File: src/rtl/timer_scheduler.sv
// Round-robin arbiter in front of one shared delay counter: the granted requester's
// delay is latched, counted 0..D, and answered with a one-cycle done pulse.
module timer_scheduler #(
   parameter int N_REQ = 4,
   parameter int W     = 8
) (
   input  logic               clk,
   input  logic               reset,
   input  logic [N_REQ-1:0]   req,
   input  logic [N_REQ*W-1:0] delay,
   output logic [N_REQ-1:0]   gnt,
   output logic [N_REQ-1:0]   done,
   output logic               busy,
   output logic [W-1:0]       count
);

   localparam int PW = (N_REQ > 1) ? $clog2(N_REQ) : 1;

   localparam logic [1:0] S_IDLE = 2'd0;
   localparam logic [1:0] S_RUN  = 2'd1;
   localparam logic [1:0] S_ACK  = 2'd2;

   logic [1:0]       r_state;
   logic [PW-1:0]    r_ptr;
   logic [PW-1:0]    r_idx;
   logic [W-1:0]     r_final;
   logic [W-1:0]     r_count;

   logic             w_found;
   logic [PW-1:0]    w_sel;
   logic [PW-1:0]    w_scan;
   int               w_j;
   logic [PW-1:0]    w_idx_next;
   logic [N_REQ-1:0] w_idx_onehot;

   function automatic logic [PW-1:0] f_wrap_inc(input logic [PW-1:0] i);
      if (int'(i) == N_REQ - 1) begin
         return {PW{1'b0}};
      end else begin
         return i + 1'b1;
      end
   endfunction

   // First set request scanning upward from the priority pointer, wrapping at N_REQ-1.
   always_comb begin
      w_found = 1'b0;
      w_sel   = r_ptr;
      w_scan  = r_ptr;
      w_j     = 0;
      for (int k = 0; k < N_REQ; k++) begin
         w_j = int'(r_ptr) + k;
         if (w_j >= N_REQ) begin
            w_j = w_j - N_REQ;
         end else begin
            w_j = w_j;
         end
         w_scan = PW'(w_j);
         if (!w_found && req[w_scan]) begin
            w_found = 1'b1;
            w_sel   = w_scan;
         end else begin
            w_found = w_found;
         end
      end
   end

   assign w_idx_next   = f_wrap_inc(r_idx);
   assign w_idx_onehot = {{(N_REQ-1){1'b0}}, 1'b1} << r_idx;

   // Abort beats completion; the finished or aborted requester drops to lowest priority.
   always_ff @(posedge clk or posedge reset) begin
      if (reset) begin
         r_state <= S_IDLE;
         r_ptr   <= {PW{1'b0}};
         r_idx   <= {PW{1'b0}};
         r_final <= {W{1'b0}};
         r_count <= {W{1'b0}};
      end else begin
         case (r_state)
            S_IDLE: begin
               r_count <= {W{1'b0}};
               if (w_found) begin
                  r_idx   <= w_sel;
                  r_final <= delay[int'(w_sel)*W +: W];
                  r_state <= S_RUN;
               end
            end
            S_RUN: begin
               if (!req[r_idx]) begin
                  r_state <= S_IDLE;
                  r_ptr   <= w_idx_next;
                  r_count <= {W{1'b0}};
               end else if (r_count == r_final) begin
                  r_state <= S_ACK;
               end else begin
                  r_count <= r_count + 1'b1;
               end
            end
            S_ACK: begin
               r_state <= S_IDLE;
               r_ptr   <= w_idx_next;
               r_count <= {W{1'b0}};
            end
            default: begin
               r_state <= S_IDLE;
               r_count <= {W{1'b0}};
            end
         endcase
      end
   end

   assign busy  = (r_state != S_IDLE);
   assign gnt   = busy ? w_idx_onehot : {N_REQ{1'b0}};
   assign done  = (r_state == S_ACK) ? w_idx_onehot : {N_REQ{1'b0}};
   assign count = r_count;

endmodule

File: config.mk
export PLATFORM = asap7
export DESIGN_NAME = timer_scheduler
export DESIGN_NICKNAME = d
export VERILOG_FILES = /design/src/rtl/timer_scheduler.sv
export SDC_FILE = /design/constraint.sdc
export NUM_CORES = 1
export LEC_CHECK = 0
export BUFFER_PORTS_ARGS = -buffer_cell BUFx2_ASAP7_75t_R
export CAP_MARGIN = 30
export CORE_MARGIN = 1
export CORE_UTILIZATION = 53
export CORNER = WC
export DETAILED_ROUTE_END_ITERATION = 12
export PLACE_DENSITY = 0.84
export SETUP_SLACK_MARGIN = 30.0
export SLEW_MARGIN = 20
export SYNTH_ARGS = -nofsm -noshare
export SYNTH_HDL_FRONTEND = slang
export SYNTH_SLANG_ARGS = --single-unit
export TNS_END_PERCENT = 10
File: constraint.sdc
# times in ps, capacitances in fF
create_clock -name clk -period 490 [get_ports clk]
set_clock_uncertainty 5 [all_clocks]
set_input_delay 49 -clock clk [delete_from_list [all_inputs] [get_ports clk]]
set_output_delay 49 -clock clk [all_outputs]
set_load 10 [all_outputs]
Yosys cells after proc, flatten, opt, wreduce, memory -nomap -nowiden:

Cells that the tools add are included.

* input port bits: 38
* word-level logic and storage cells: 79
* output and inout bits: 17
* register bits: 22

* order comparisons: 9
* add/sub/neg operators: 9
* reduce and logical (&&, ||, !) cells: 12
* equal/unequal tests: 8
* shifts and indexed selects: 2
* multiplexer cells: 34

Operators by type and width (number)
* indexed part select 32 x 6 -> 8 bit: 1
* two-way mux 2 bit: 13
* two-way mux 8 bit: 3
* < comparator 2 x 3 -> 1 bit (second input constant): 5
* binary-select mux 1 bit (select 2 bit): 5
* greater-or-equal comparator 3 bit (second input constant): 3
* two-way mux 1 bit: 9
* adder 8 x 1 -> 8 bit (second input constant): 1
* == test 8 bit: 1
* two-way mux 4 bit: 2
* one-hot mux 2 bit (2 select lines): 2
* subtractor 2 x 1 -> 2 bit (second input constant): 4
* adder 2 x 2 -> 3 bit (second input constant): 2
* != test 3 bit (second input constant): 2
* AND reduction 2 bit: 3
* == test 2 x 1 -> 1 bit (second input constant): 2
* != test 2 bit (second input constant): 2
* nonzero test 2 bit: 2
* left shift 1 x 2 -> 4 bit (first input constant): 1
* adder 2 x 1 -> 3 bit (second input constant): 1
* greater-or-equal comparator 2 x 3 -> 1 bit (second input constant): 1
* logical AND 1 bit: 3
* logical NOT 1 bit: 3
* adder 2 x 1 -> 2 bit (second input constant): 1
* other kinds (2): 2

Depth between registers and ports, before layout:

Gate-level depths: netlist of the first run.

* depth in word-level cells: 16
* mapped depth: 7
* gate-level depth less buffers: 6

Worst setup path before layout of the first run:

No wires, ideal clock.

* path kind: register to register
* from: register r_state[1]
* to: register r_final[0]
* clock period less this slack: 456.5 ps
* required time: 451.7 ps
* cell stages (with the launch flop): 8
* arrival: 418.3 ps
* buffers on the path: 3
* setup slack: 33.5 ps
* setup time: 33.3 ps
* cell sequence: DFFASRHQNx1 -> NAND2x2 -> AO21x1 -> BUFx2 -> OR2x2 -> BUFx3 -> OA211x2 -> BUFx2

* word-level cells in the longest chain between the ends: 2

RTL lines
* start, declared: line 23 `logic [1:0] r_state;`
* start signal, assigned: line 73 `r_state <= S_IDLE;`
* start signal, assigned: line 85 `r_state <= S_RUN;`
* start signal, assigned: line 90 `r_state <= S_IDLE;`
* logical NOT 2 bit: line 79 `case (r_state)`
* AND reduction 2 bit (no source line)
* end signal, assigned: line 76 `r_final <= {W{1'b0}};`
* end signal, assigned: line 84 `r_final <= delay[int'(w_sel)*W +: W];`
* end, declared: line 26 `logic [W-1:0] r_final;`

Every way passes these cells.
A chain may end at the register's enable or synchronous reset.

Worst setup path in the final report of the first run:

* from: register r_idx[0]
* to: output done[1]

* word-level cells in the longest chain between the ends: 2

RTL lines
* start, declared: line 25 `logic [PW-1:0] r_idx;`
* start signal, assigned: line 75 `r_idx <= {PW{1'b0}};`
* start signal, assigned: line 83 `r_idx <= w_sel;`
* left shift 1 x 2 -> 4 bit: line 68 `assign w_idx_onehot = {{(N_REQ-1){1'b0}}, 1'b1} << r_idx;`
* two-way mux 4 bit: line 114 `assign done = (r_state == S_ACK) ? w_idx_onehot : {N_REQ{1'b0}};`
* end, declared: line 12 `output logic [N_REQ-1:0] done,`

Every way passes these cells.

==> reports/metrics.yaml, run 1 <==
sta:
  slew_violations: 0
  fin_crit_sh: 0.908
  tns_ps: 0
  grt_setup_unrepaired: "false"
  setup_violations: 0
  worst_slew_pin_slew_ps: 151
  relSlewSlack: 0.529
  fin_hold_ws_ps: -0.681
  hold_violations: 2
  fmax_mhz: 2250
  finalCriticalPeriod_ps: 445
power:
  switchingPower_uw: 121
  clkPwrFrac: 0.076
  power_frac_comb: 0.612
  p_int_uw: 131
  p_leak_uw: 0.296
  switching_share: 0.480
  seq_power_share: 0.312
  ir_drop_v: 0.00206
  p_per_area_nw_per_um2: 8210
min_path:
  hold_class: "in -> reg"
  hp-start: "delay[3]"
global_route:
  grt_pass1_wl_um: 801
  grt_pass1_vias: 1761
  grt-ovfl-total: 0
  grt_max_degree: 23
  grt.total_usage: 0.0798
clock_network:
  cts_tree: "done"
  clk_pin_slew_ps: 63
  clock_latency_ps: 73
  post_cts_resized: 0
  cts_buffers: 3
  numClockSinks: 22
  cts_htree_levels: 1
  clk_path_buf_depth: 2
  root_buffer: "BUFx2"
worst_setup_path:
  critPathKind: "reg -> out"
  crit_start: "r_idx[0]$_DFFE_PP0P_"
  r2r_start: "r_ptr[0]$_DFFE_PP0P_"
  cp_max_fo: 12
  required_ps: 436
  cp.arrival_ps: 391
  start_kind: "register"
  cp-end-kind: "output port"
synthesis:
  async_flop_share: 1.00
  synth_cell_types: 32
  avgSynthCellArea_sq_um: 0.143
  ys.flop_type: "DFFASRHQNx1"
  ys_seq_area_frac: 0.346
  ys_ff_latch: 22
  synth.cell_area_sq_um: 24.1
  synth_cells: 168
  yosysWarnings: 1
die:
  initial_utilization: 0.555
  std_cell_rows: 24
  core_area_sq_um: 43.4
  die_width_um: 8.74
  dieArea_sq_um: 76.4
  die_h_um: 8.74
  pin_count: 55
status:
  outcome: "finished with violations"
  violations: "hold timing"
detailed_routing:
  routed_wl_um: 496
  drtIter0Drc: 38
  vias: 1921
  drc: 0
  dr.pass1.iters: 3
  postRouteAntennaNets: 0
  routed_via_density: 6.45
  wl_per_cell_um: 1.66
cells_and_area:
  area_growth_pct: 27.7
  fill_cells: 226
  seq_area_sq_um: 8.34
  n_antenna_cell: 0
  final_util: 0.709
  layout_commonest_cell: "BUFx2"
  nets: 289
  multi_input_area_sq_um: 14.2
  drive_above_1_share: 0.416
  layout_common_cells: "BUFx2 (69), AND3x1 (25), DFFASRHQNx1 (22), TIEHIx1 (22), AOI211x1 (21)"
place:
  hpwlAfterDp_um: 388
  numPortBuffers: 54
  globalplace.congestion: 0.519
job:
  maxCapViolations: 0
## layer usage
layer,global-route usage,share of wire,wire length [um]
M7,0,0,0
M6,0,0,0
M5,0.0253,0.046,23
M4,0.0375,0.12,60
M3,0.152,0.48,238
M2,0.177,0.35,173
## power by group through the flow
stage	combinational, uW	clock [uW]	sequential, uW
global placement	152	0	79.4
detailed placement	154	0	79.5
floorplan	140	0	72.4
global route	161	20.2	79.7
finish	155	19.3	78.7
CTS	154	19.0	78.5
## worst paths after layout
path / endpoint / slack, ps / cells after the start
max in group asynchronous: r_final[4]$_DFFE_PP0P_ / 421 / 3
setup / recovery: done[1] / 45 / 3
hold / removal: r_final[3]$_DFFE_PP0P_ / -0.7 / 3
hold reg to reg: r_final[2]$_DFFE_PP0P_ / 91 / 1
setup reg to reg: r_final[0]$_DFFE_PP0P_ / 51 / 6
min in group asynchronous: r_state[0]$_DFFE_PP0P_ / 18 / 3
## kinds of logic (layout without fill, tap and decap cells)
kind of cell              after synthesis  in the layout  share of synthesized area
and+or+nand+nor                        59             59                      0.234
AOI/OAI and AO/OA                      45             45                      0.259
buffers and inverters                  27             88                     0.0642
DFF                                    22             22                      0.346
xor gates and xnor gates               14             14                     0.0944
other                                   1             22                    0.00182
## sequential cells by signal, summed over array words and instances, names as in the netlist
name and flops:
r_idx 2, r_ptr 2, count 8, r_final 8, r_state 2
## synthesized netlist by cell type (2+ instances only)
master	instances	area, sq um
BUFx3	2	0.175
NAND2x1	4	0.350
AND3x1	25	2.19
DFFASRHQNx1	22	8.34
INVx1	18	0.787
XNOR2x2	11	1.76
AOI211x1	21	3.67
OA21x2	2	0.204
AND2x2	9	0.787
BUFx2	6	0.437
AO21x1	10	0.875
OA211x2	4	0.467
AO22x1	2	0.262
AOI21x1	2	0.233
NAND2x2	3	0.437
NOR2x1	8	0.700
OR3x1	3	0.262
XNOR2x1	2	0.350
## per-stage QoR
stage               power [uW]  setup WS (ps)  hold WS [ps]  cells  cell area, sq um
floorplan                  213           33.5          59.1    189              25.0
finish                     252           45.2        -0.681    298              30.7
global placement           231           64.9          87.8    287              29.9
CTS                        252           47.8        0.0164    295              30.5
global route               261           32.9          1.41    298              30.7
detailed placement         233           57.3          87.5    287              29.9
## layout make-up
cell class	instances	share of cell area
multi-input cells	118	0.460
flip-flops and latches	22	0.271
inverters	18	0.0256
clock buffers	3	0.00711
well taps	48	0.0455
repair buffers	66	0.156
tie cells	22	0.0313
clock inverters	1	0.00237
## critical path, cell delays in order (launching register included)
cell and delay, ps:
DFFASRHQNx1 160, INVx1 51, AND3x1 47, BUFx2 59
## what timing repair did
action / CTS / global route
hold endpoints to repair: 4 / 2
setup buffers: 0 / 0
hold buffers: 4 / 3
Power figures use the tool's default switching activity.
==> run 2, diff against run 1 <==
--- a/config.mk
+++ b/config.mk
@@ -11,7 +11,7 @@
 export CORE_UTILIZATION = 53
 export CORNER = WC
 export DETAILED_ROUTE_END_ITERATION = 12
-export PLACE_DENSITY = 0.84
+export PLACE_DENSITY = 0.82
 export SETUP_SLACK_MARGIN = 30.0
 export SLEW_MARGIN = 20
 export SYNTH_ARGS = -nofsm -noshare
==> run 2 against run 1 <==
  * The run still ends with hold timing unresolved
  * Maximum frequency increased by 1.8%
  * Register-to-register slack improved by 2 ps
  * Setup slack improved by 7.7 ps
  * Sequential power decreased by 0.8%
  * Clock-buffer cell count increased by 1
  * Total power increased by 1.9%
  * Highest routed layer unchanged
==> reports/metrics.yaml, run 2 (same netlist as run 1, synthesis figures left out) <==
status:
  outcome: "finished with violations"
  violations: "hold timing"
clock_network:
  numClockSinks: 22  # unchanged
  clk_pin_slew_ps: 61  # -2 ps
  clock_latency_ps: 72  # about the same
  root_buffer: "BUFx2"
  clk_path_buf_depth: 2  # unchanged
  post_cts_resized: 0  # unchanged
  cts_buffers: 3  # unchanged
  cts_htree_levels: 1  # unchanged
  cts_tree: "done"
job:
  maxCapViolations: 0  # unchanged
worst_setup_path:
  critPathKind: "reg -> reg"
  cp-end-kind: "register"
  timing.rr.end: "count[4]$_DFFE_PP0P_"
  start_kind: "register"
  cp.arrival_ps: 486  # +95 ps
  r2r_cells: 6  # unchanged
  rrSetupSlack_ps: 53  # +2 ps
  cp_max_fo: 8  # -4
  r2r_start: "count[0]$_DFFE_PP0P_"
  required_ps: 539  # +103 ps
detailed_routing:
  routed_wl_um: 491  # -1.0%
  routed_via_density: 6.43  # -0.19%
  drtIter0Drc: 39  # +2.6%
  vias: 1898  # -1.2%
  drc: 0  # unchanged
  wl_per_cell_um: 1.66  # about the same
  dr.pass1.iters: 3  # unchanged
  postRouteAntennaNets: 0  # unchanged
place:
  numPortBuffers: 54  # unchanged
  globalplace.congestion: 0.503  # -3.2%
  dp_slack_ps: 55.4  # -1.92 ps
  hpwlAfterDp_um: 396  # +2.0%
power:
  power_frac_comb: 0.607  # -0.005
  switchingPower_uw: 120  # -0.76%
  p_per_area_nw_per_um2: 8390  # +2.2%
  switching_share: 0.468  # -0.0124
  clkPwrFrac: 0.089  # +0.013
  p_int_uw: 137  # +4.3%
  seq_power_share: 0.304  # -0.008
  ir_drop_v: 0.00221  # +6.9%
  power_uw: 257  # +1.9%
  p_leak_uw: 0.296  # +0.10%
sta:
  fin_crit_sh: 0.892  # -0.0157
  setup_violations: 0  # unchanged
  fmax_mhz: 2290  # +1.8%
  finalCriticalPeriod_ps: 437  # -7.70 ps
  fin_hold_ws_ps: -0.358  # +0.323 ps
  tns_ps: 0  # unchanged
  relSlewSlack: 0.542  # +0.0132
  finalWorstSetupSlack_ps: 52.9  # +7.70 ps
  slew_violations: 0  # unchanged
  hold_violations: 1  # -1
  grt_setup_unrepaired: "false"
  worst_slew_pin_slew_ps: 147  # -4.24 ps
cells_and_area:
  n_antenna_cell: 0  # unchanged
  layout_common_cells: "BUFx2 (64), AND3x1 (25), DFFASRHQNx1 (22), TIEHIx1 (22), AOI211x1 (21)"
  final_util: 0.707  # -0.00202
  area_growth_pct: 27.3
  drive_above_1_share: 0.409  # -0.00709
  layout_commonest_cell: "BUFx2"
  nets: 286  # -1.0%
min_path:
  hp-start: "delay[1]"
  hold_class: "in -> reg"
  min_path_cells: 3  # unchanged
  min_to: "r_final[1]$_DFFE_PP0P_"
die:
  dieArea_sq_um: 76.4  # unchanged
  pin_count: 55  # unchanged
  core_area_sq_um: 43.4  # unchanged
  die_h_um: 8.74  # unchanged
  die_width_um: 8.74  # unchanged
  std_cell_rows: 24  # unchanged
  initial_utilization: 0.555  # unchanged
global_route:
  grt_max_degree: 15  # -35%
  grt_pass1_wl_um: 805  # +0.50%
  grt-ovfl-total: 0  # unchanged
  grt_pass1_vias: 1830  # +3.9%
  grt.total_usage: 0.0809  # +0.00109
## run 2: changes by cell type in the layout (fill, tap and decap cells not counted), sizes merged
| cell | delta |
|---|---|
| INV | -1 |
| BUF | -2 |
## run 2: final cells by class
| cell class | count | area, sq um |
|---|---|---|
| Multi-Input combinational cell | 118 | 14.2 |
| Inverter | 18 | 0.787 |
| Sequential cell | 22 | 8.34 |
| Clock buffer | 4 | 0.394 |
| Fill cell | 232 | 12.7 |
| Tie cell | 22 | 0.962 |
| Tap cell | 48 | 1.40 |
| Timing Repair Buffer | 63 | 4.62 |
## run 2: power by group through the flow
stage | Combinational, uW | Sequential (uW) | Clock (uW)
CTS | 155 | 78.4 | 23.1
finish | 156 | 78.1 | 22.9
floorplan | 140 | 72.4 | 0
global route | 163 | 79.4 | 24.2
global placement | 153 | 79.3 | 0
detailed placement | 154 | 79.4 | 0
## run 2: how the worst max path moves through the flow
stage	slack (ps)	cells after the start	start	end
2_1_floorplan	33	7	r_state[1]$_DFFE_PP0P_	r_final[0]$_DFFE_PP0P_
3_3_place_gp	61	6	count[0]$_DFFE_PP0P_	count[4]$_DFFE_PP0P_
3_5_place_dp	55	6	r_ptr[0]$_DFFE_PP0P_	r_final[1]$_DFFE_PP0P_
4_1_cts	49	6	r_ptr[0]$_DFFE_PP0P_	r_final[1]$_DFFE_PP0P_
5_1_grt	41	6	r_ptr[0]$_DFFE_PP0P_	r_final[1]$_DFFE_PP0P_
6_report	53	6	count[0]$_DFFE_PP0P_	count[4]$_DFFE_PP0P_
## run 2: layer usage
layer	GRT usage	vias to the layer above	wire, um
M6	0	0	0
M4	0.0343	27	55
M7	0	-	0
M1	-	725	-
M2	0.166	1016	172
M3	0.163	130	236
M5	0.0320	0	27
## run 2: critical path, cell delays in order (launching register included)
cell,delay [ps]
DFFASRHQNx1,138
XNOR2x1,48
AND4x1,31
AND5x2,47
OR4x2,85
OAI21x1,21
OA211x2,42
## run 2: metrics by stage
step | instances | instance area (sq um)
2_1_floorplan | 189 | 25.0
3_3_place_gp | 287 | 30.0
3_5_place_dp | 287 | 30.0
4_1_cts | 293 | 30.5
5_1_grt | 295 | 30.7
6_report | 295 | 30.7
## run 2: what timing repair did
| item | 4_1_cts | 5_1_grt |
|---|---|---|
| hold endpoints to repair | 10 | 1 |
| hold buffers | 2 | 1 |
| setup buffers | 0 | 1 |
| setup endpoints to repair | 0 | 1 |
